File: src/rtl/seg7_pkg.sv
// Shared types and constants for the seven-segment scan controller.
// Segment order everywhere is {a,b,c,d,e,f,g} with a as the MSB.
package seg7_pkg;

  // Active-low "all segments dark" pattern.
  localparam logic [6:0] SEG_OFF = 7'b1111111;

  // Build-time shape of one display instance.
  typedef struct packed {
    int num_digits;
    int refresh_div;
  } seg7_cfg_t;

  // Hex nibble to active-low segment pattern (0 lights a segment).
  function automatic logic [6:0] seg7_decode(input logic [3:0] nibble);
    logic [6:0] seg;
    case (nibble)
      4'h0: seg = 7'b0000001;
      4'h1: seg = 7'b1001111;
      4'h2: seg = 7'b0010010;
      4'h3: seg = 7'b0000110;
      4'h4: seg = 7'b1001100;
      4'h5: seg = 7'b0100100;
      4'h6: seg = 7'b0100000;
      4'h7: seg = 7'b0001111;
      4'h8: seg = 7'b0000000;
      4'h9: seg = 7'b0000100;
      4'hA: seg = 7'b0001000;
      4'hB: seg = 7'b1100000;
      4'hC: seg = 7'b0110001;
      4'hD: seg = 7'b1000010;
      4'hE: seg = 7'b0110000;
      default: seg = 7'b0111000;
    endcase
    return seg;
  endfunction

endpackage

File: src/rtl/seg7_hex_decode.sv
// Hex nibble to seven-segment pattern, adjusted for the board's segment
// polarity. Purely combinational.
module seg7_hex_decode
  import seg7_pkg::*;
#(
  parameter bit SEG_ACTIVE_LOW = 1'b1
) (
  input  logic [3:0] nibble,
  output logic [6:0] seg
);

  assign seg = SEG_ACTIVE_LOW ? seg7_decode(nibble) : ~seg7_decode(nibble);

endmodule

File: src/rtl/seg7_scan_ctrl.sv
// Multiplexed seven-segment scan controller.
// Scans NUM_DIGITS digits, one per REFRESH_DIV-cycle slot. Updates arrive
// via valid/ready into a pending buffer and are copied to the display
// register only at a frame boundary (or while disabled), so one frame never
// mixes old and new digits.
// Optional build macro SEG7_DIMMING_EN adds i_bright[3:0]: each slot is cut
// into 16 sub-phases and the anode is driven only in the first i_bright+1.
module seg7_scan_ctrl
  import seg7_pkg::*;
#(
  parameter int NUM_DIGITS     = 8,
  parameter int REFRESH_DIV    = 100000,
  parameter bit SEG_ACTIVE_LOW = 1'b1,
  parameter bit AN_ACTIVE_LOW  = 1'b1
) (
  input  logic                    clk,
  input  logic                    rstn,
  input  logic [4*NUM_DIGITS-1:0] i_value,
  input  logic [NUM_DIGITS-1:0]   i_dp,
  input  logic                    i_valid,
  output logic                    o_ready,
  input  logic                    i_enable,
  input  logic                    i_blank_lz,
`ifdef SEG7_DIMMING_EN
  input  logic [3:0]              i_bright,
`endif
  output logic [NUM_DIGITS-1:0]   o_an,
  output logic [6:0]              o_seg,
  output logic                    o_dp,
  output logic                    o_frame
);

  localparam seg7_cfg_t CFG = '{num_digits: NUM_DIGITS, refresh_div: REFRESH_DIV};
  localparam int PW = $clog2(CFG.refresh_div + 1);
  localparam int IW = (CFG.num_digits > 1) ? $clog2(CFG.num_digits) : 1;
  localparam logic [PW-1:0] PRESC_LAST = PW'(CFG.refresh_div - 1);
  localparam logic [IW-1:0] IDX_LAST   = IW'(CFG.num_digits - 1);
  localparam logic [NUM_DIGITS-1:0] AN_IDLE = AN_ACTIVE_LOW ? {NUM_DIGITS{1'b1}} : {NUM_DIGITS{1'b0}};
  localparam logic [6:0] SEG_IDLE = SEG_ACTIVE_LOW ? SEG_OFF : ~SEG_OFF;
  localparam logic       DP_IDLE  = SEG_ACTIVE_LOW;

  logic [PW-1:0]                presc;
  logic [IW-1:0]                idx;
  logic [NUM_DIGITS-1:0][3:0]   disp_val, pend_val;
  logic [NUM_DIGITS-1:0]        disp_dp, pend_dp;
  logic                         pend_flag;
  logic                         tick, wrap, accept, commit;
  logic [NUM_DIGITS-1:0]        lz;
  logic                         blank, dim_on;
  logic [6:0]                   dec_seg;
  logic [NUM_DIGITS-1:0]        onehot;
  logic [NUM_DIGITS-1:0]        an_nxt;
  logic [6:0]                   seg_nxt;
  logic                         dp_nxt;

  assign tick    = i_enable && (presc == PRESC_LAST);
  assign wrap    = tick && (idx == IDX_LAST);
  assign accept  = i_valid && !pend_flag;
  // A disabled display has no frames to tear, so a pending update lands at once.
  assign commit  = pend_flag && (wrap || !i_enable);
  assign o_ready = !pend_flag;

  // Slot prescaler and digit index; both parked at 0 while disabled so
  // re-enabling restarts the scan at digit 0.
  always_ff @(posedge clk or negedge rstn) begin
    if (!rstn) begin
      presc <= '0;
      idx   <= '0;
    end else if (!i_enable) begin
      presc <= '0;
      idx   <= '0;
    end else if (tick) begin
      presc <= '0;
      idx   <= (idx == IDX_LAST) ? '0 : idx + 1'b1;
    end else begin
      presc <= presc + 1'b1;
    end
  end

  // Pending buffer fills on handshake; display register loads on commit.
  always_ff @(posedge clk or negedge rstn) begin
    if (!rstn) begin
      pend_val  <= '0;
      pend_dp   <= '0;
      pend_flag <= 1'b0;
      disp_val  <= '0;
      disp_dp   <= '0;
    end else begin
      if (accept) begin
        pend_val  <= i_value;
        pend_dp   <= i_dp;
        pend_flag <= 1'b1;
      end
      if (commit) begin
        disp_val  <= pend_val;
        disp_dp   <= pend_dp;
        pend_flag <= 1'b0;
      end
    end
  end

  // lz[k]: every nibble and dp bit from digit k upward is zero.
  for (genvar k = 0; k < NUM_DIGITS; k++) begin : g_lz
    assign lz[k] = ~|{disp_val[NUM_DIGITS-1:k], disp_dp[NUM_DIGITS-1:k]};
  end

  assign blank = i_blank_lz && (idx != '0) && lz[idx];

`ifdef SEG7_DIMMING_EN
  localparam int SUB_LEN = REFRESH_DIV / 16;
  assign dim_on = (int'(presc) / SUB_LEN) <= int'(i_bright);
`else
  assign dim_on = 1'b1;
`endif

  seg7_hex_decode #(.SEG_ACTIVE_LOW(SEG_ACTIVE_LOW)) u_dec (
    .nibble (disp_val[idx]),
    .seg    (dec_seg)
  );

  assign onehot = NUM_DIGITS'(1) << idx;

  // Next-cycle drive for anode, segments and decimal point.
  always_comb begin
    an_nxt  = AN_IDLE;
    seg_nxt = SEG_IDLE;
    dp_nxt  = DP_IDLE;
    if (i_enable) begin
      seg_nxt = dec_seg;
      dp_nxt  = SEG_ACTIVE_LOW ? ~disp_dp[idx] : disp_dp[idx];
      if (!blank && dim_on) an_nxt = AN_ACTIVE_LOW ? ~onehot : onehot;
    end
  end

  // Registered pin drive; reset darkens the display without waiting for a clock.
  always_ff @(posedge clk or negedge rstn) begin
    if (!rstn) begin
      o_an    <= AN_IDLE;
      o_seg   <= SEG_IDLE;
      o_dp    <= DP_IDLE;
      o_frame <= 1'b0;
    end else begin
      o_an    <= an_nxt;
      o_seg   <= seg_nxt;
      o_dp    <= dp_nxt;
      o_frame <= wrap;
    end
  end

endmodule

File: config.mk
export PLATFORM = ihp-sg13g2
export DESIGN_NAME = seg7_scan_ctrl
export DESIGN_NICKNAME = d
export VERILOG_FILES = /design/src/rtl/seg7_pkg.sv /design/src/rtl/seg7_hex_decode.sv /design/src/rtl/seg7_scan_ctrl.sv
export SDC_FILE = /design/constraint.sdc
export NUM_CORES = 1
export LEC_CHECK = 0
export ABC_AREA = 1
export BUFFER_PORTS_ARGS = -buffer_cell sg13g2_buf_1
export CAP_MARGIN = 0
export CELL_PAD_IN_SITES_DETAIL_PLACEMENT = 1
export CELL_PAD_IN_SITES_GLOBAL_PLACEMENT = 1
export CORE_UTILIZATION = 44
export CTS_BUF_LIST = sg13g2_buf_2
export CTS_CLUSTER_SIZE = 6
export DETAILED_ROUTE_END_ITERATION = 16
export GPL_TIMING_DRIVEN = 0
export PLACE_DENSITY = 0.9
export SYNTH_ARGS = -nofsm -noshare
export SYNTH_HDL_FRONTEND = slang
export SYNTH_SLANG_ARGS = --single-unit
export TNS_END_PERCENT = 50
File: constraint.sdc
create_clock -name clk -period 1.3 [get_ports clk]
set_input_delay 0.065 -clock clk [delete_from_list [all_inputs] [get_ports clk]]
set_output_delay 0.065 -clock clk [all_outputs]
set_load 0.05 [all_outputs]
File: ihp-sg13g2_excerpts/config.mk
# Excerpt of ihp-sg13g2/config.mk
# The design's config.mk overrides what is set with ?=.
export DONT_USE_CELLS += \
sg13g2_lgcp_1 \
sg13g2_sighold \
sg13g2_slgcp_1 \
sg13g2_dfrbp_2
export IO_PLACER_V ?= Metal2
export IO_PLACER_H ?= Metal3
export MIN_ROUTING_LAYER    ?= Metal2
export MAX_ROUTING_LAYER    ?= Metal5
File: ihp-sg13g2_excerpts/tech.lef
# Excerpt of ihp-sg13g2/lef/sg13g2_tech.lef
LAYER Metal2
  TYPE ROUTING ;
  DIRECTION VERTICAL ;
  PITCH 0.48 ;
  WIDTH 0.20 ;
END Metal2
LAYER Metal3
  TYPE ROUTING ;
  DIRECTION HORIZONTAL ;
  PITCH 0.42 ;
  WIDTH 0.20 ;
END Metal3
LAYER Metal4
  TYPE ROUTING ;
  DIRECTION VERTICAL ;
  PITCH 0.48 ;
  WIDTH 0.20 ;
END Metal4
LAYER Metal5
  TYPE ROUTING ;
  DIRECTION HORIZONTAL ;
  PITCH 0.42 ;
  WIDTH 0.20 ;
END Metal5
# Excerpt of ihp-sg13g2/lef/sg13g2_stdcell.lef
SITE CoreSite
  CLASS CORE ;
  SIZE 0.48 BY 3.78 ;
END CoreSite
File: ihp-sg13g2_excerpts/setRC.tcl
# Excerpt of ihp-sg13g2/setRC.tcl
# Resistance in kohm and capacitance in pF, per um of wire. Final timing uses extracted values instead.
set_layer_rc -layer Metal2 -resistance 2.53519E-03 -capacitance 1.69121E-04
set_layer_rc -layer Metal3 -resistance 1.54329E-03 -capacitance 1.82832E-04
set_layer_rc -layer Metal4 -resistance 6.31424E-04 -capacitance 1.66454E-04
set_layer_rc -layer Metal5 -resistance 6.84051E-04 -capacitance 8.57431E-05
set_wire_rc -signal -resistance 2.07259E-03 -capacitance 1.73072E-04
set_wire_rc -clock -resistance 2.48603E-03 -capacitance 1.44812E-04
File: ihp-sg13g2_excerpts/cells.lib
/* Excerpt of the cell library that the flow read, with its values unchanged. Cells: for some kinds
   of gate, the type with the most instances after synthesis of the first run. It also covers part
   of the worst setup path after layout of the first run. Delay tables are given for some arcs of
   that path, cut to the rows and columns near its slews and loads. Everything else is left out. */
/* ihp-sg13g2/lib/sg13g2_stdcell_typ_1p20V_25C.lib */
library (sg13g2_stdcell_typ_1p20V_25C) {
  delay_model : table_lookup;
  capacitive_load_unit (1,pf);
  leakage_power_unit : "1pW";
  time_unit : "1ns";
  voltage_unit : "1V";
  input_threshold_pct_fall : 50;
  input_threshold_pct_rise : 50;
  nom_temperature : 25;
  nom_voltage : 1.2;
  output_threshold_pct_fall : 50;
  output_threshold_pct_rise : 50;
  slew_lower_threshold_pct_fall : 20;
  slew_lower_threshold_pct_rise : 20;
  slew_upper_threshold_pct_fall : 80;
  slew_upper_threshold_pct_rise : 80;
  operating_conditions (sg13g2_stdcell_typ_1p20V_25C) {
    process : 1;
    temperature : 25;
    voltage : 1.2;
  }
  lu_table_template (TIMING_DELAY_7x7ds1) {
    variable_1 : input_net_transition;
    variable_2 : total_output_net_capacitance;
  }
  cell (sg13g2_buf_4) {
    area : 14.5152;
    pin (X) {
      direction : "output";
      function : "A";
      timing () {
        related_pin : "A";
        timing_sense : positive_unate;
        timing_type : combinational;
        cell_fall (TIMING_DELAY_7x7ds1) {
          index_1 ("0.0186, 0.0966");
          index_2 ("0.001, 0.0936");
          values ( \
            "0.0624446, 0.126646", \
            "0.0998451, 0.165055" \
          );
        }
      }
    }
    pin (A) {
      direction : "input";
      capacitance : 0.00370215;
      rise_capacitance : 0.0038592;
      fall_capacitance : 0.00354511;
    }
  }
  cell (sg13g2_dfrbpq_1) {
    area : 48.9888;
    cell_leakage_power : 510.516;
    pin (Q) {
      direction : "output";
      function : "IQ";
    }
    pin (CLK) {
      direction : "input";
      capacitance : 0.00276968;
      rise_capacitance : 0.00296935;
      fall_capacitance : 0.00253673;
    }
    pin (D) {
      direction : "input";
      capacitance : 0.00141962;
      rise_capacitance : 0.00140953;
      fall_capacitance : 0.00142972;
    }
    pin (RESET_B) {
      direction : "input";
      capacitance : 0.00508666;
      rise_capacitance : 0.00509659;
      fall_capacitance : 0.00507838;
    }
    ff (IQ,IQN) {
      clear : "RESET_B'";
      clocked_on : "CLK";
      next_state : "D";
    }
  }
  cell (sg13g2_dfrbpq_2) {
    area : 50.8032;
    pin (Q) {
      direction : "output";
      function : "IQ";
      timing () {
        related_pin : "CLK";
        timing_sense : non_unate;
        timing_type : rising_edge;
        cell_fall (TIMING_DELAY_7x7ds1) {
          index_1 ("0.0186, 0.0966, 0.174");
          index_2 ("0.001, 0.0468");
          values ( \
            "0.166796, 0.229169", \
            "0.204373, 0.266674", \
            "0.229688, 0.291984" \
          );
        }
      }
    }
    pin (CLK) {
      direction : "input";
      capacitance : 0.00277906;
      rise_capacitance : 0.00297907;
      fall_capacitance : 0.00254571;
    }
    pin (D) {
      direction : "input";
      capacitance : 0.00142328;
      rise_capacitance : 0.00141333;
      fall_capacitance : 0.00143324;
    }
    pin (RESET_B) {
      direction : "input";
      capacitance : 0.00513072;
      rise_capacitance : 0.00514108;
      fall_capacitance : 0.00512209;
    }
    ff (IQ,IQN) {
      clear : "RESET_B'";
      clocked_on : "CLK";
      next_state : "D";
    }
  }
  cell (sg13g2_inv_1) {
    area : 5.4432;
    cell_leakage_power : 63.0032;
    pin (Y) {
      direction : "output";
      function : "!(A)";
    }
    pin (A) {
      direction : "input";
      capacitance : 0.00286745;
      rise_capacitance : 0.0029192;
      fall_capacitance : 0.00281571;
    }
  }
  cell (sg13g2_mux2_1) {
    area : 18.144;
    cell_leakage_power : 246.339;
    pin (X) {
      direction : "output";
      function : "(!S*A0)+(S*A1)";
    }
    pin (A0) {
      direction : "input";
      capacitance : 0.00278055;
      rise_capacitance : 0.00282301;
      fall_capacitance : 0.00273808;
    }
    pin (A1) {
      direction : "input";
      capacitance : 0.00288461;
      rise_capacitance : 0.0029269;
      fall_capacitance : 0.00284232;
    }
    pin (S) {
      direction : "input";
      capacitance : 0.00505031;
      rise_capacitance : 0.00509659;
      fall_capacitance : 0.00500403;
    }
  }
  cell (sg13g2_nand2_1) {
    area : 7.2576;
    cell_leakage_power : 81.2456;
    pin (Y) {
      direction : "output";
      function : "!(A*B)";
    }
    pin (A) {
      direction : "input";
      capacitance : 0.00288593;
      rise_capacitance : 0.00292764;
      fall_capacitance : 0.00284422;
    }
    pin (B) {
      direction : "input";
      capacitance : 0.00297812;
      rise_capacitance : 0.00309603;
      fall_capacitance : 0.0028602;
    }
  }
  cell (sg13g2_nand4_1) {
    area : 10.8864;
    pin (Y) {
      direction : "output";
      function : "!(A*B*C*D)";
      timing () {
        related_pin : "A";
        timing_sense : negative_unate;
        timing_type : combinational;
        cell_fall (TIMING_DELAY_7x7ds1) {
          index_1 ("0.0966, 0.174, 0.3294");
          index_2 ("0.001, 0.0234");
          values ( \
            "0.0832838, 0.269501", \
            "0.101703, 0.302745", \
            "0.128065, 0.362824" \
          );
        }
      }
    }
    pin (A) {
      direction : "input";
      capacitance : 0.00287103;
      rise_capacitance : 0.00290247;
      fall_capacitance : 0.00283958;
    }
    pin (B) {
      direction : "input";
      capacitance : 0.00301034;
      rise_capacitance : 0.00310698;
      fall_capacitance : 0.00291369;
    }
    pin (C) {
      direction : "input";
      capacitance : 0.00302907;
      rise_capacitance : 0.00313842;
      fall_capacitance : 0.00291972;
    }
    pin (D) {
      direction : "input";
      capacitance : 0.00299934;
      rise_capacitance : 0.00312127;
      fall_capacitance : 0.00287742;
    }
  }
  cell (sg13g2_nor2_1) {
    area : 7.2576;
    cell_leakage_power : 82.9235;
    pin (Y) {
      direction : "output";
      function : "!(A+B)";
    }
    pin (A) {
      direction : "input";
      capacitance : 0.00304068;
      rise_capacitance : 0.00301218;
      fall_capacitance : 0.00306918;
    }
    pin (B) {
      direction : "input";
      capacitance : 0.00291906;
      rise_capacitance : 0.00299277;
      fall_capacitance : 0.00284534;
    }
  }
  cell (sg13g2_nor3_1) {
    area : 9.072;
    pin (Y) {
      direction : "output";
      function : "!(A+B+C)";
      timing () {
        related_pin : "C";
        timing_sense : negative_unate;
        timing_type : combinational;
        cell_rise (TIMING_DELAY_7x7ds1) {
          index_1 ("0.0966, 0.174");
          index_2 ("0.001, 0.0234");
          values ( \
            "0.079928, 0.28532", \
            "0.0963977, 0.315647" \
          );
        }
      }
    }
    pin (A) {
      direction : "input";
      capacitance : 0.00301098;
      rise_capacitance : 0.00297013;
      fall_capacitance : 0.00305182;
    }
    pin (B) {
      direction : "input";
      capacitance : 0.00302226;
      rise_capacitance : 0.00301265;
      fall_capacitance : 0.00303188;
    }
    pin (C) {
      direction : "input";
      capacitance : 0.00289876;
      rise_capacitance : 0.00297618;
      fall_capacitance : 0.00282134;
    }
  }
}
== Word level (Yosys, flattened, before mapping) ==
Memories as Yosys holds them, arrays and structs flattened.
Index checks and enable logic that the tools add are counted.

* Add/sub/neg operators: 2
* $mul: 0
* Divide/modulo/power cells: 0
* Magnitude comparators: 1
* Equality and inequality tests: 3
* Shifts and indexed selects: 1
* Mux-type cells: 17
* Bitwise gates (word level): 2
* Reductions and logical operators: 27

{| class="wikitable"
|+ Operators by type and width
! kind !! count
|-
| $reduce_or A40 Y1 || 1
|-
| $reduce_or A35 Y1 || 1
|-
| $mux W17 || 2
|-
| $reduce_or A30 Y1 || 1
|-
| $reduce_or A25 Y1 || 1
|-
| $reduce_or A20 Y1 || 1
|-
| $add A17 B1 Y17 const B || 1
|-
| $eq A17 B17 Y1 const B || 1
|-
| $mux W8 || 2
|-
| $reduce_or A15 Y1 || 1
|-
| $bmux W4 S3 || 1
|-
| $logic_not A1 Y1 || 10
|-
| $reduce_or A10 Y1 || 1
|-
| $mux W3 || 3
|-
| $not A8 Y8 || 1
|-
| $shl A1 B3 Y8 const A || 1
|-
| $mux W7 || 1
|-
| $bmux W1 S3 || 2
|-
| $logic_and A1 B1 Y1 || 6
|-
| $mux W1 || 5
|-
| $reduce_or A5 Y1 || 1
|-
| $lt A3 B4 Y1 const B || 1
|-
| $mux W4 || 1
|-
| $add A3 B1 Y3 const B || 1
|-
| other kinds (6) || 6
|}

* Flip-flop bits (word level): 118
* Latch bits: 0
* RAM bits: 0
* Bits in read-only memories: 112
* Input port bits: 45
* Memories: 1

{| class="wikitable"
|+ Memory list
! name !! depth !! bits a word !! rd ports !! clocked after memory_dff !! wr ports !! RTL line !! source
|-
| (name not given) || 16 || 7 || 1 || 0 || 0 || seg7_pkg.sv:17 || <nowiki>case (nibble)</nowiki>
|}

== Depth between registers and ports, before layout ==
Gate-level depths: netlist of the first run.

* Word-level depth: 7
* Depth in mapped cells: 14
* Gate-level depth less buffers: 13

== By module ==
A second synthesis of the first run with hierarchy kept.

* Cell total of the unflattened synthesis: 525
* Area, all modules: 9456.2 µm²

{| class="wikitable"
|+ By module, submodules not included
! module !! instances !! cells an instance !! area each (µm²) !! sequential area each (µm²)
|-
| seg7_scan_ctrl || 1 || 487 || 9133.2 || 5780.7
|-
| seg7_hex_decode || 1 || 38 || 323.0 || 0.0
|}

== Worst setup path after synthesis of the first run ==
Ideal clock, no wire load.

* Path type: flip-flop to flip-flop
* Start: reg presc[0]
* End: reg presc[16]
* Data arrival time: 1.219 ns
* Required time: 1.181 ns
* Path slack: -0.038 ns
* Stages on the path, launching flop included: 10
* Path buffers: 0
* Period minus slack after synthesis: 1.338 ns
* Path through: dfrbpq_1 > nand2_2 > nor3_2 > nand4_1 > nor3_2 > nand4_1 > nor3_2 > nand2_2 > nand2b_2 > nor2b_2

* Cells in the longest elaborated chain, start to end: 4
* Elaborated cells between the ends (all ways): 5
* Classes of those cells: add/sub: 1; eq/ne: 1; mux: 2; reduce/logical: 1

{| class="wikitable"
|+ RTL lines
! what !! RTL line !! source
|-
| from (decl) || seg7_scan_ctrl.sv:42 || <nowiki>logic [PW-1:0] presc;</nowiki>
|-
| from (signal assigned) || seg7_scan_ctrl.sv:76 || <nowiki>presc <= presc + 1'b1;</nowiki>
|-
| branches (longest 2 deep; another with $add A17 B1 Y17) || - ||
|-
| $mux W17 * || seg7_scan_ctrl.sv:72 || <nowiki>end else if (tick) begin</nowiki>
|-
| $mux W17 * || seg7_scan_ctrl.sv:69 || <nowiki>end else if (!i_enable) begin</nowiki>
|}

Every way passes the cells marked *.
A chain may end at the register's enable or synchronous reset.

== Final worst setup path of the first run ==
* Start: reg presc[14]
* End: reg disp_val[26] (netlist bit)

* Cells in the longest elaborated chain, start to end: 5

{| class="wikitable"
|+ RTL lines
! what !! RTL line !! source
|-
| $eq A17 B17 Y1 || seg7_scan_ctrl.sv:56 || <nowiki>assign tick = i_enable && (presc == PRESC_LAST);</nowiki>
|-
| $logic_and A1 B1 Y1 || seg7_scan_ctrl.sv:56 ||
|-
| $logic_and A1 B1 Y1 || seg7_scan_ctrl.sv:57 || <nowiki>assign wrap = tick && (idx == IDX_LAST);</nowiki>
|-
| $logic_or A1 B1 Y1 || seg7_scan_ctrl.sv:60 || <nowiki>assign commit = pend_flag && (wrap || !i_enable);</nowiki>
|-
| $logic_and A1 B1 Y1 || seg7_scan_ctrl.sv:60 ||
|-
| to (signal assigned) || seg7_scan_ctrl.sv:95 || <nowiki>disp_val <= pend_val;</nowiki>
|-
| to (decl) || seg7_scan_ctrl.sv:44 || <nowiki>logic [NUM_DIGITS-1:0][3:0] disp_val, pend_val;</nowiki>
|}

Every way passes these cells.

== Cells and area after synthesis of the first run, for the excerpt's cell types ==
{| class="wikitable"
|+ Instances and area
! library cell !! count !! area of all instances (µm²)
|-
| dfrbpq_1 || 118 || 5780.7
|-
| inv_1 || 67 || 364.7
|-
| nor2_1 || 61 || 442.7
|-
| mux2_1 || 50 || 907.2
|-
| nand2_1 || 40 || 290.3
|-
| nor3_1 || 31 || 281.2
|-
| nand4_1 || 5 || 54.4
|-
| buf_4 || 1 || 14.5
|-
| types not in the excerpt (23) || 137 || 1338.5
|-
| all cells || 510 || 9474.3
|}

== Worst setup path after layout of the first run, arc by arc ==
Extracted parasitics: loads include the wires, and delays are computed at the effective capacitance, not at the whole load.

* Path type: flip-flop to flip-flop
* Launch clock arrival: 0.4022 ns

{| class="wikitable"
|+ Arc by arc
! library cell !! timing arc !! edge in and out !! wire delay to the input (ns) !! input transition (ns) !! output load (pF) !! arc delay (ns)
|-
| dfrbpq_2 || CLK to Q || rise to fall || 0.0000 || 0.0434 || 0.0154 || 0.1983
|-
| inv_4 || A to Y || fall to rise || 0.0002 || 0.0366 || 0.0105 || 0.0276
|-
| nand4_1 || D to Y || rise to fall || 0.0001 || 0.0211 || 0.0111 || 0.1643
|-
| nor3_1 || C to Y || fall to rise || 0.0002 || 0.1533 || 0.0059 || 0.1392
|-
| nand4_1 || A to Y || rise to fall || 0.0001 || 0.1270 || 0.0048 || 0.1227
|-
| buf_2 || A to X || fall to fall || 0.0000 || 0.1024 || 0.0167 || 0.1206
|-
| o21ai_1 || A2 to Y || fall to rise || 0.0003 || 0.0396 || 0.0040 || 0.0876
|-
| buf_2 || A to X || rise to rise || 0.0000 || 0.0769 || 0.0208 || 0.1145
|-
| nand2_2 || A to Y || rise to fall || 0.0006 || 0.0537 || 0.0089 || 0.0561
|-
| buf_8 || A to X || fall to fall || 0.0000 || 0.0432 || 0.0361 || 0.0871
|-
| buf_1 || A to X || fall to fall || 0.0000 || 0.0288 || 0.0212 || 0.1067
|-
| buf_4 || A to X || fall to fall || 0.0002 || 0.0737 || 0.0403 || 0.1161
|-
| o21ai_1 || A2 to Y || fall to rise || 0.0005 || 0.0453 || 0.0161 || 0.1763
|}

* Data arrival time: 1.9219 ns
* Required time: 1.5521 ns
* Path slack: -0.3698 ns

==> out/qor.txt, run 1 <==
TIMING
-----------------------------------------------------------------------------------------------
Final setup slack of the worst path ..............................................    -369.8 ps
Final setup skew .................................................................     30.31 ps
Final Hold Viols .................................................................            0
Accumulated negative setup slack .................................................   -12,900 ps
Unrepaired setup endpoints after global routing ..................................         true
Fmax .............................................................................   0.5989 GHz
Shortest period the worst path allows ............................................      1670 ps
Transition time at the pin with the least slew margin ............................     257.0 ps
Count of final max-slew check failures ...........................................            0
Worst-case headroom to the max-slew limit ........................................       89.75%
Ratio of final minimum period to clock period ....................................       128.4%
Worst-case hold slack ............................................................     74.25 ps
Setup-violating endpoint count in the final report ...............................           54
Pins over their fanout limit .....................................................            1

POWER
-----------------------------------------------------------------------------------------------
Internal power component .........................................................     7.489 mW
IR drop worst, VDD ...............................................................     12.27 mV
Fraction of power consumed by sequential logic ...................................        64.0%
Relative contribution of combinational cells to total power ......................        17.6%
PwrDens .......................................................................... 795.3 nW/µm²
Total power after layout .........................................................     9.905 mW
Net switching power figure .......................................................     2.415 mW
Clock group share of total power .................................................        18.4%
Switching share of power .........................................................       24.38%
Leakage Power ....................................................................     540.5 nW

FINISH
-----------------------------------------------------------------------------------------------
Commonest cells after routing, fill and taps aside ............................... 139 x buf_1, 104 x dfrbpq_1, 67 x buf_2
Growth of design area from synthesis to finish ...................................       31.44%
Commonest non-fill, non-tap cell in the layout ...................................        buf_1
Fin util .........................................................................       59.22%
Area of combinational cells with multiple inputs .................................     3313 µm²
Storage element area .............................................................     5806 µm²
Nets@finish ......................................................................          804
Count of filler cells inserted in the layout .....................................        1,344
Fraction of layout instances using a drive strength above 1 ......................       20.47%
Antenna diode count ..............................................................            0

LOGIC SYNTHESIS
-----------------------------------------------------------------------------------------------
Synth Net Count ..................................................................          555
Netlist area before placement ....................................................     9475 µm²
Warning count from the yosys run .................................................            1
Main synth FF type ...............................................................     dfrbpq_1
Top cells by area, synth ......................................................... dfrbpq_1 61%, mux2_1 9.6%, nor2_1 4.7%, inv_1 3.8%, a21oi_1 3.2%
Share of Yosys cell area claimed by the top area cell type .......................       61.01%
Synth unique cells ...............................................................           31
Share of the yosys chip area belonging to registers ..............................       61.01%
Number of standard cells after synthesis .........................................          510
FF+latch count, synth ............................................................          118
Top cell type by total area after synthesis ......................................     dfrbpq_1
Avg Inst Size Synth ..............................................................    18.58 µm²

FLOORPLAN
-----------------------------------------------------------------------------------------------
Initial Utilization ..............................................................       45.06%
Cell row count ...................................................................           38
Width of the chip ................................................................     181.7 µm
Full die area ....................................................................   33,030 µm²
Tap Cells ........................................................................            0
Die Height .......................................................................     181.7 µm
Core area ........................................................................   21,030 µm²
IO Pins ..........................................................................           63

WORST SETUP PATH
-----------------------------------------------------------------------------------------------
Delay of the slowest cell on the worst path ......................................       200 ps
Standard cell with the maximum stage delay on the critical path ..................     dfrbpq_2
Start point of the critical path .................................................    presc[14]
Worst Path Arrival ...............................................................      1920 ps
CP cell instances ................................................................ inv_4 -> nand4_1 -> nor3_1 -> nand4_1 -> buf_2 -> o21ai_1 -> buf_2 -> nand2_2 -> buf_8 -> buf_1 -> buf_4 -> o21ai_1
Critical path startpoint category ................................................    flip-flop
CP Data Required Time ............................................................      1550 ps
Capturing element type of the critical path ......................................    flip-flop
Largest fanout on the critical path ..............................................            8
Worst Path Buf+Inv ...............................................................            6
Category of the most critical setup path .........................................      reg2reg
Cell family with most CP delay ................................................... buffers and inverters
Startpoint of the worst register-to-register path ................................    presc[14]

GRT
-----------------------------------------------------------------------------------------------
Final global-route overflow total ................................................            0
Antenna violations before repair .................................................            0
Vias in the first global route ...................................................        4,910
Metal4 Use GR ....................................................................      0.3533%
Metal2 demand-to-capacity share in global routing ................................       25.64%
Largest net degree at the start of global routing ................................           17
Most heavily used metal layer in global routing ..................................       Metal2
Wire length of the first global-routing pass .....................................    35,560 µm
Total global routing track utilization ...........................................       9.416%
Metal3 Use GR ....................................................................       13.17%

PLACE
-----------------------------------------------------------------------------------------------
Placement Setup Slack ............................................................    -721.4 ps
HPWL after DPL ...................................................................    15,130 µm
Final weighted congestion in routability-driven placement ........................       0.5088
Number of buffers inserted by port buffering .....................................           62

OUTCOME
-----------------------------------------------------------------------------------------------
Run status ....................................................................... finished, violations left
Violated checks .................................................................. max-fanout violations, negative setup slack

CLOCK NETWORK
-----------------------------------------------------------------------------------------------
Clock net sink count .............................................................          118
Maximum clock insertion buffer count .............................................            3
TritonCTS clock tree .............................................................         done
Clock buffer count from CTS ......................................................           49
Clock tree root driver cell ......................................................        buf_2
Clock input transition at the sequential cells of the worst setup and hold paths .        50 ps
Worst-skew pair later-pin latency ................................................       430 ps
Number of levels in the clock H-tree .............................................            5

ROUTING
-----------------------------------------------------------------------------------------------
Initial drt markers ..............................................................          307
WL final .........................................................................    24,630 µm
WL per Instance ..................................................................     32.11 µm
Router iterations before antenna repair ..........................................            4
Residual antenna-violating net count after detailed routing ......................            0
Via-per-instance ratio ...........................................................        6.209
Vias .............................................................................        4,762
DRC errors left ..................................................................            0

MIN PATH
-----------------------------------------------------------------------------------------------
Worst Hold Launch ................................................................     i_enable
Type of the tightest min-delay check .............................................       in2reg

JOB
-----------------------------------------------------------------------------------------------
Count of maximum capacitance violations ..........................................            0

[synth_stat cells (2+ instances only)]
master / number
a21oi_1: 33
a22oi_1: 13
buf_1: 14
buf_2: 4
dfrbpq_1: 118
inv_1: 67
inv_2: 2
mux2_1: 50
nand2_1: 40
nand2_2: 2
nand2b_1: 5
nand3_1: 6
nand3b_1: 2
nand4_1: 5
nor2_1: 61
nor2_2: 3
nor2b_1: 3
nor3_1: 31
nor3_2: 3
nor4_1: 9
o21ai_1: 29
[worst register-to-register path: cells and delay by family (launching register included)]
| kind | cells | stage delay (ps) |
|---|---|---|
| AO/OA/AOI/OAI | 2 | 270 |
| buffers and inverters | 6 | 580 |
| flip-flops | 1 | 200 |
| AND/OR/NAND/NOR | 4 | 480 |
[layout make-up]
class	count	share of cell area [%]
multi-input cells	303	26.60
repair buffers	199	16.97
clock inverters	10	0.4371
inverters	69	3.526
flip-flops and latches	118	46.62
plain buffers	19	2.273
clock buffers	49	3.569
[path summary, 6_finish.rpt]
path / end / slack (ps) / cells after the start
max: disp_val[26] / -370 / 12
max reg2reg: disp_val[26] / -370 / 12
min in group asynchronous: o_seg[2] / 90 / 2
max in group asynchronous: disp_val[8] / 650 / 4
min reg2reg: disp_dp[2] / 300 / 1
min: idx[0] / 70 / 6
[registers in the layout, summed over array words and instances, names as in the netlist]
| register | cells |
|---|---|
| disp_val | 32 |
| pend_val | 32 |
| presc | 17 |
| disp_dp | 8 |
| o_an | 8 |
| pend_dp | 8 |
| o_seg | 7 |
| idx | 3 |
| o_dp | 1 |
| o_frame | 1 |
| pend_flag | 1 |
[cells by family (layout without fill, tap and decap cells)]
family	after synthesis	in the layout	synth area share [%]
XOR/XNOR	1	1	0.1532
buffers and inverters	89	346	5.860
flip-flops	118	118	61.01
AO/OA/AOI/OAI	77	77	7.713
AND/OR/NAND/NOR	175	175	15.68
multiplexers	50	50	9.575
[routing by layer]
layer / vias to the layer above / routed length, µm / share of wire (%)
Metal1: 2291 / - / -
Metal2: 2281 / 13750 / 56
Metal4: 0 / 1549 / 6.3
Metal5: - / 0 / 0
Metal3: 190 / 9324 / 38
[power by group through the flow]
stage	Clock, mW	Combinational (mW)	Sequential, mW
2_1_floorplan	0	0.948	6.18
5_1_grt	1.99	1.88	6.40
6_report	1.82	1.74	6.34
3_3_place_gp	0	1.19	6.36
3_5_place_dp	0	1.31	6.36
4_1_cts	1.76	1.58	6.31
[per-stage QoR]
stage          cell area (µm²)  instances
6_report                 12450        767
4_1_cts                  12110        753
5_1_grt                  12450        767
3_5_place_dp             10200        610
2_1_floorplan             9475        510
3_3_place_gp              9925        572
[repair_timing]
| action | in CTS | in global routing |
|---|---|---|
| endpoints found under the hold margin | 44 | 0 |
| pin swaps | 20 | 21 |
| resized for setup | 81 | 43 |
| setup endpoints to repair | 62 | 81 |
| hold buffers | 42 | 0 |
| setup buffers | 49 | 16 |
No activity file was read; power rests on OpenSTA's default activity.
==> run 2: changes to the inputs <==
--- a/config.mk
+++ b/config.mk
@@ -14,9 +14,9 @@
 export CTS_BUF_LIST = sg13g2_buf_2
 export CTS_CLUSTER_SIZE = 6
 export DETAILED_ROUTE_END_ITERATION = 16
-export GPL_TIMING_DRIVEN = 0
+export GPL_TIMING_DRIVEN = 1
 export PLACE_DENSITY = 0.9
 export SYNTH_ARGS = -nofsm -noshare
 export SYNTH_HDL_FRONTEND = slang
 export SYNTH_SLANG_ARGS = --single-unit
-export TNS_END_PERCENT = 50
+export TNS_END_PERCENT = 5
==> out/qor.txt, run 2 (synthesis results as in run 1) <==
OUTCOME
-----------------------------------------------------------------------------------------------
Run status ....................................................................... finished, violations left   unchanged
Violated checks .................................................................. max-fanout violations, negative setup slack   unchanged

FINISH
-----------------------------------------------------------------------------------------------
Leading registers by flop count .................................................. disp_val x32, pend_val x32, presc x17   unchanged
Antenna diode count ..............................................................            0   unchanged
Nets@finish ......................................................................          816   was 804
Fin util .........................................................................       58.71%   was 59.22%
Commonest non-fill, non-tap cell in the layout ...................................        buf_1   unchanged
Fraction of layout instances using a drive strength above 1 ......................       18.10%   was 20.47%
Commonest cells after routing, fill and taps aside ............................... 156 x buf_1, 113 x dfrbpq_1, 67 x inv_1, 67 x buf_2, 50 x mux2_1   was 139 x buf_1, 104 x dfrbpq_1, 67 x buf_2
Growth of design area from synthesis to finish ...................................       30.30%   was 31.44%
Count of filler cells inserted in the layout .....................................        1,355   was 1,344

TIMING
-----------------------------------------------------------------------------------------------
Fmax .............................................................................   0.6592 GHz   was 0.5989 GHz
Worst-case hold slack ............................................................     42.20 ps   was 74.25 ps
Shortest period the worst path allows ............................................      1517 ps   was 1670 ps
Count of final max-slew check failures ...........................................            0   unchanged
Final setup skew .................................................................     48.86 ps   was 30.31 ps
Worst-case headroom to the max-slew limit ........................................       89.43%   was 89.75%
Setup-violating endpoint count in the final report ...............................           65   was 54
Final Hold Viols .................................................................            0   unchanged
Accumulated negative setup slack .................................................     -9189 ps   was -12,900 ps
Pins over their fanout limit .....................................................            1   unchanged
Final setup slack of the worst path ..............................................    -217.0 ps   was -369.8 ps
Transition time at the pin with the least slew margin ............................     264.9 ps   was 257.0 ps
Ratio of final minimum period to clock period ....................................       116.7%   was 128.4%
Unrepaired setup endpoints after global routing ..................................         true   unchanged

FLOORPLAN
-----------------------------------------------------------------------------------------------
Initial Utilization ..............................................................       45.06%   unchanged
Width of the chip ................................................................     181.7 µm   unchanged
Core area ........................................................................   21,030 µm²   unchanged
Cell row count ...................................................................           38   unchanged
Die Height .......................................................................     181.7 µm   unchanged
Tap Cells ........................................................................            0   unchanged
IO Pins ..........................................................................           63   unchanged
Full die area ....................................................................   33,030 µm²   unchanged

GRT
-----------------------------------------------------------------------------------------------
Wire length of the first global-routing pass .....................................    34,980 µm   was 35,560 µm
Total global routing track utilization ...........................................       9.167%   was 9.416%
Final global-route overflow total ................................................            0   unchanged
Vias in the first global route ...................................................        4,917   was 4,910
Largest net degree at the start of global routing ................................           17   unchanged
Antenna violations before repair .................................................            0   unchanged

CLOCK NETWORK
-----------------------------------------------------------------------------------------------
TritonCTS clock tree .............................................................         done   unchanged
Clock tree root driver cell ......................................................        buf_2   unchanged
Clock net sink count .............................................................          118   unchanged
Clock input transition at the sequential cells of the worst setup and hold paths .        50 ps   about the same
Worst-skew pair later-pin latency ................................................       440 ps   was 430 ps
Number of levels in the clock H-tree .............................................            5   unchanged
Maximum clock insertion buffer count .............................................            3   unchanged
Clock buffer count from CTS ......................................................           49   unchanged

WORST SETUP PATH
-----------------------------------------------------------------------------------------------
Start point of the critical path .................................................     presc[1]   was presc[14]
CP Data Required Time ............................................................      1580 ps   was 1550 ps
Reg2reg setup slack ..............................................................      -220 ps   was -370 ps
Cell family with most CP delay ................................................... buffers and inverters   unchanged
Worst Path Buf+Inv ...............................................................            5   was 6
Worst Path Arrival ...............................................................      1800 ps   was 1920 ps
Capturing element type of the critical path ......................................    flip-flop   unchanged
Startpoint of the worst register-to-register path ................................     presc[1]   was presc[14]
CP cell instances ................................................................ nand2_2 -> nor3_2 -> buf_2 -> nand4_1 -> o21ai_1 -> buf_2 -> nand2_2 -> buf_8 -> buf_8 -> buf_16 -> mux2_1   was inv_4 -> nand4_1 -> nor3_1 -> nand4_1 -> buf_2 -> o21ai_1 -> buf_2 -> nand2_2 -> buf_8 -> buf_1 -> buf_4 -> o21ai_1
Delay of the slowest cell on the worst path ......................................       200 ps   about the same
Standard cell with the maximum stage delay on the critical path ..................     dfrbpq_2   unchanged
Critical path startpoint category ................................................    flip-flop   unchanged
Largest fanout on the critical path ..............................................            7   was 8
Category of the most critical setup path .........................................      reg2reg   unchanged

MIN PATH
-----------------------------------------------------------------------------------------------
Worst Hold Launch ................................................................      i_valid   was i_enable
Type of the tightest min-delay check .............................................       in2reg   unchanged

PLACE
-----------------------------------------------------------------------------------------------
Final weighted congestion in routability-driven placement ........................       0.5207   was 0.5088
HPWL after DPL ...................................................................    15,090 µm   was 15,130 µm
Number of buffers inserted by port buffering .....................................           62   unchanged

ROUTING
-----------------------------------------------------------------------------------------------
Vias .............................................................................        4,800   was 4,762
Amount of wire on Metal4 after detailed routing ..................................      1269 µm   was 1549 µm
Residual antenna-violating net count after detailed routing ......................            0   unchanged
Via-per-instance ratio ...........................................................        6.162   was 6.209
Initial drt markers ..............................................................          288   was 307
WL per Instance ..................................................................     30.08 µm   was 32.11 µm
Metal3 wirelength from detailed routing ..........................................      9098 µm   was 9324 µm
Highest signal layer in the routed design ........................................       Metal4   unchanged
Wire length on Metal2 ............................................................    13,070 µm   was 13,750 µm
WL final .........................................................................    23,440 µm   was 24,630 µm
DRC errors left ..................................................................            0   unchanged
Router iterations before antenna repair ..........................................            5   was 4

POWER
-----------------------------------------------------------------------------------------------
IR drop worst, VDD ...............................................................     7.691 mV   was 12.27 mV
PwrDens .......................................................................... 791.8 nW/µm²   was 795.3 nW/µm²
Leakage Power ....................................................................     539.1 nW   was 540.5 nW

JOB
-----------------------------------------------------------------------------------------------
Count of maximum capacitance violations ..........................................            0   unchanged

-- run 2: worst min-delay path, delay by kind of cell --
family                 cells  cell delay, ps
and+or+nand+nor            1             130
buffers and inverters      1              60
muxes                      1             150
-- run 2: final cells by class --
class                      count  area [µm²]  area share, %
sequential                   118        5790          46.90
multi-input combinational    303        3291          26.66
timing repair buffer         230        2361          19.12
clock buffer                  49       444.5          3.601
inverter                      69       404.6          3.277
clock inverter                10       54.43         0.4409
-- run 2: worst paths after layout --
kind / end / cells past startpoint
setup / recovery: disp_dp[0] / 11
setup reg to reg: disp_dp[0] / 11
max in group asynchronous: o_an[2] / 3
min in group asynchronous: pend_val[31] / 2
hold reg to reg: disp_val[29] / 2
hold / removal: pend_val[6] / 3
-- run 2: metal layers --
layer | vias to the layer above | global-route usage, %
Metal5 | - | 0
Metal4 | 0 | 0.2582
Metal3 | 183 | 12.76
Metal2 | 2297 | 25.14
Metal1 | 2320 | -
-- run 2: through the flow --
stage	instances	setup WS (ps)	total power, mW	cell area, µm²
after floorplan	510	-38.20	7.127	9475
after global placement	660	-119.9	7.605	10630
after detailed placement	660	-209.3	7.724	10630
after CTS	764	-193.3	9.593	11970
after global routing	779	-343.2	10.17	12350
final	779	-217.0	9.775	12350
-- run 2: timing repair --
item | 4_1_cts | 5_1_grt
resized for setup | 32 | 44
setup buffers | 4 | 15
hold endpoints to repair | 46 | 0
pin swaps | 8 | 8
hold buffers | 41 | 0
endpoints found under the setup margin | 61 | 67
-- run 2: where the power goes --
group / switching [mW] / internal [mW]
Sequential: 0.427 / 5.91
Clock: 1.05 / 0.763
Combinational: 0.868 / 0.754
Total: 2.35 / 7.43
==> run 3: changes to the inputs <==
--- a/config.mk
+++ b/config.mk
@@ -16,6 +16,7 @@
 export DETAILED_ROUTE_END_ITERATION = 16
 export GPL_TIMING_DRIVEN = 1
 export PLACE_DENSITY = 0.9
+export REMOVE_ABC_BUFFERS = 1
 export SYNTH_ARGS = -nofsm -noshare
 export SYNTH_HDL_FRONTEND = slang
 export SYNTH_SLANG_ARGS = --single-unit
==> out/qor.txt, run 3 (synthesis results as in run 1) <==
ROUTING
-----------------------------------------------------------------------------------------------
Metal3 wirelength from detailed routing ..........................................      8502 µm   was 9098 µm
WL final .........................................................................    21,990 µm   was 23,440 µm
Residual antenna-violating net count after detailed routing ......................            0   unchanged
DRC errors left ..................................................................            0   unchanged
Vias .............................................................................        4,693   was 4,800
Amount of wire on Metal4 after detailed routing ..................................      1059 µm   was 1269 µm
Wire length on Metal2 ............................................................    12,420 µm   was 13,070 µm
WL per Instance ..................................................................     28.52 µm   was 30.08 µm
Initial drt markers ..............................................................          318   was 288
Via-per-instance ratio ...........................................................        6.087   was 6.162
Router iterations before antenna repair ..........................................            5   unchanged

CLOCK NETWORK
-----------------------------------------------------------------------------------------------
Worst-skew pair later-pin latency ................................................       430 ps   was 440 ps
Maximum clock insertion buffer count .............................................            3   unchanged
Clock input transition at the sequential cells of the worst setup and hold paths .        50 ps   about the same
Clock net sink count .............................................................          118   unchanged
Number of levels in the clock H-tree .............................................            5   unchanged
Clock buffer count from CTS ......................................................           49   unchanged
Clock tree root driver cell ......................................................        buf_2   unchanged
TritonCTS clock tree .............................................................         done   unchanged

FLOORPLAN
-----------------------------------------------------------------------------------------------
Die Height .......................................................................     181.7 µm   unchanged
Tap Cells ........................................................................            0   unchanged
Width of the chip ................................................................     181.7 µm   unchanged
Initial Utilization ..............................................................       45.06%   unchanged
Full die area ....................................................................   33,030 µm²   unchanged
Cell row count ...................................................................           38   unchanged
Core area ........................................................................   21,030 µm²   unchanged
IO Pins ..........................................................................           63   unchanged

POWER
-----------------------------------------------------------------------------------------------
Leakage Power ....................................................................     547.3 nW   was 539.1 nW
PwrDens .......................................................................... 793.7 nW/µm²   was 791.8 nW/µm²
IR drop worst, VDD ...............................................................     9.501 mV   was 7.691 mV
Net switching power figure .......................................................     2.220 mW   was 2.347 mW
Internal power component .........................................................     7.397 mW   was 7.428 mW
Relative contribution of combinational cells to total power ......................        16.4%   was 16.6%
Switching share of power .........................................................       23.08%   was 24.01%
Clock group share of total power .................................................        18.0%   was 18.6%
Fraction of power consumed by sequential logic ...................................        65.6%   was 64.8%

PLACE
-----------------------------------------------------------------------------------------------
HPWL after DPL ...................................................................    14,470 µm   was 15,090 µm
Number of buffers inserted by port buffering .....................................           62   unchanged
Final weighted congestion in routability-driven placement ........................       0.4904   was 0.5207
Number of cells after detailed placement .........................................          654   was 660

FINISH
-----------------------------------------------------------------------------------------------
Non-Filler Instances .............................................................          771   was 779
Commonest non-fill, non-tap cell in the layout ...................................        buf_1   unchanged
Nets@finish ......................................................................          808   was 816
Antenna diode count ..............................................................            0   unchanged
Leading registers by flop count .................................................. disp_val x32, pend_val x32, presc x17   unchanged
Growth of design area from synthesis to finish ...................................       27.88%   was 30.30%
Fraction of layout instances using a drive strength above 1 ......................       17.38%   was 18.10%
Commonest cells after routing, fill and taps aside ............................... 147 x buf_1, 113 x dfrbpq_1, 70 x buf_2   was 156 x buf_1, 113 x dfrbpq_1, 67 x inv_1, 67 x buf_2, 50 x mux2_1

TIMING
-----------------------------------------------------------------------------------------------
Transition time at the pin with the least slew margin ............................     258.7 ps   was 264.9 ps
Count of final max-slew check failures ...........................................            0   unchanged
Final Hold Viols .................................................................            0   unchanged
Ratio of final minimum period to clock period ....................................       114.1%   was 116.7%
Fmax .............................................................................   0.6739 GHz   was 0.6592 GHz
Final setup skew .................................................................     29.86 ps   was 48.86 ps
Accumulated negative setup slack .................................................     -6461 ps   was -9189 ps
Shortest period the worst path allows ............................................      1484 ps   was 1517 ps
Setup-violating endpoint count in the final report ...............................           53   was 65
Pins over their fanout limit .....................................................            1   unchanged
Worst-case headroom to the max-slew limit ........................................       89.68%   was 89.43%
Unrepaired setup endpoints after global routing ..................................         true   unchanged
Final setup slack of the worst path ..............................................    -183.9 ps   was -217.0 ps

WORST SETUP PATH
-----------------------------------------------------------------------------------------------
Capturing element type of the critical path ......................................    flip-flop   unchanged
FF-to-FF path depth ..............................................................            9   was 11
Category of the most critical setup path .........................................      reg2reg   unchanged
Largest fanout on the critical path ..............................................            7   unchanged
CP Data Required Time ............................................................      1600 ps   was 1580 ps
Worst Path Arrival ...............................................................      1780 ps   was 1800 ps
Critical path startpoint category ................................................    flip-flop   unchanged

OUTCOME
-----------------------------------------------------------------------------------------------
Violated checks .................................................................. max-fanout violations, negative setup slack   unchanged
Run status ....................................................................... finished, violations left   unchanged

GRT
-----------------------------------------------------------------------------------------------
Total global routing track utilization ...........................................       8.592%   was 9.167%
Largest net degree at the start of global routing ................................           17   unchanged
Wire length of the first global-routing pass .....................................    32,680 µm   was 34,980 µm
Antenna violations before repair .................................................            0   unchanged
Final global-route overflow total ................................................            0   unchanged
Vias in the first global route ...................................................        4,832   was 4,917

MIN PATH
-----------------------------------------------------------------------------------------------
Type of the tightest min-delay check .............................................     in2async   was in2reg

JOB
-----------------------------------------------------------------------------------------------
Count of maximum capacitance violations ..........................................            0   unchanged

## run 3: power groups by stage
| stage | Clock, mW | Combinational, mW | Sequential (mW) |
|---|---|---|---|
| global route | 1.92 | 1.73 | 6.37 |
| global placement | 0 | 1.27 | 6.32 |
| CTS | 1.72 | 1.50 | 6.28 |
| detailed placement | 0 | 1.36 | 6.34 |
| finish | 1.73 | 1.58 | 6.31 |
| floorplan | 0 | 0.952 | 6.18 |
## run 3: final timing paths
check	start	end	slack [ps]
max	presc[14]	disp_val[3]	-180
min	rstn	pend_val[18]	50
max reg2reg	presc[14]	disp_val[3]	-180
min reg2reg	pend_val[26]	pend_val[26]	300
max in group asynchronous	rstn	pend_dp[0]	830
min in group clk	i_blank_lz	o_an[7]	60
## run 3: critical path, stage by stage (launching register included)
cell and delay, ps:
dfrbpq_1 190, inv_1 50, nand4_1 170, nor3_2 110, nand4_1 160, o21ai_1 180
nand2_2 110, buf_4 120, buf_1 110, mux2_1 160
## run 3: final cells by class
cell class,instances,area [µm²]
clock inverter,10,54.43
fill,1369,8912
clock buffer,49,444.5
inverter,69,395.5
sequential,118,5790
timing repair buffer,222,2163
multi-input combinational,303,3270
## run 3: metal layers
layer	vias to the layer above	share of wire (%)	GRT usage, %
Metal1	2299	-	-
Metal2	2232	56	23.51
Metal3	158	39	12.01
Metal4	4	4.8	0.2310
Metal5	-	0.023	0
## run 3: stage by stage
step           setup WS, ps  instance area, µm²  hold slack, ps  power (mW)  util (%)
2_1_floorplan        -812.5                9299           150.6       7.130         -
3_3_place_gp         -99.24               10600           239.4       7.590     50.41
3_5_place_dp         -168.6               10600           245.3       7.695     50.41
4_1_cts              -121.7               11940           33.70       9.507     56.77
5_1_grt              -255.0               12120           5.149       10.01     57.62
6_report             -183.9               12120           46.21       9.617     57.62
## run 3: timing repair
| action | 4_1_cts | 5_1_grt |
|---|---|---|
| hold buffers | 42 | 0 |
| setup buffers | 7 | 10 |
| endpoints found under the setup margin | 61 | 64 |
| endpoints found under the hold margin | 44 | 0 |
| pin swaps | 9 | 13 |
| gates resized for setup | 27 | 28 |
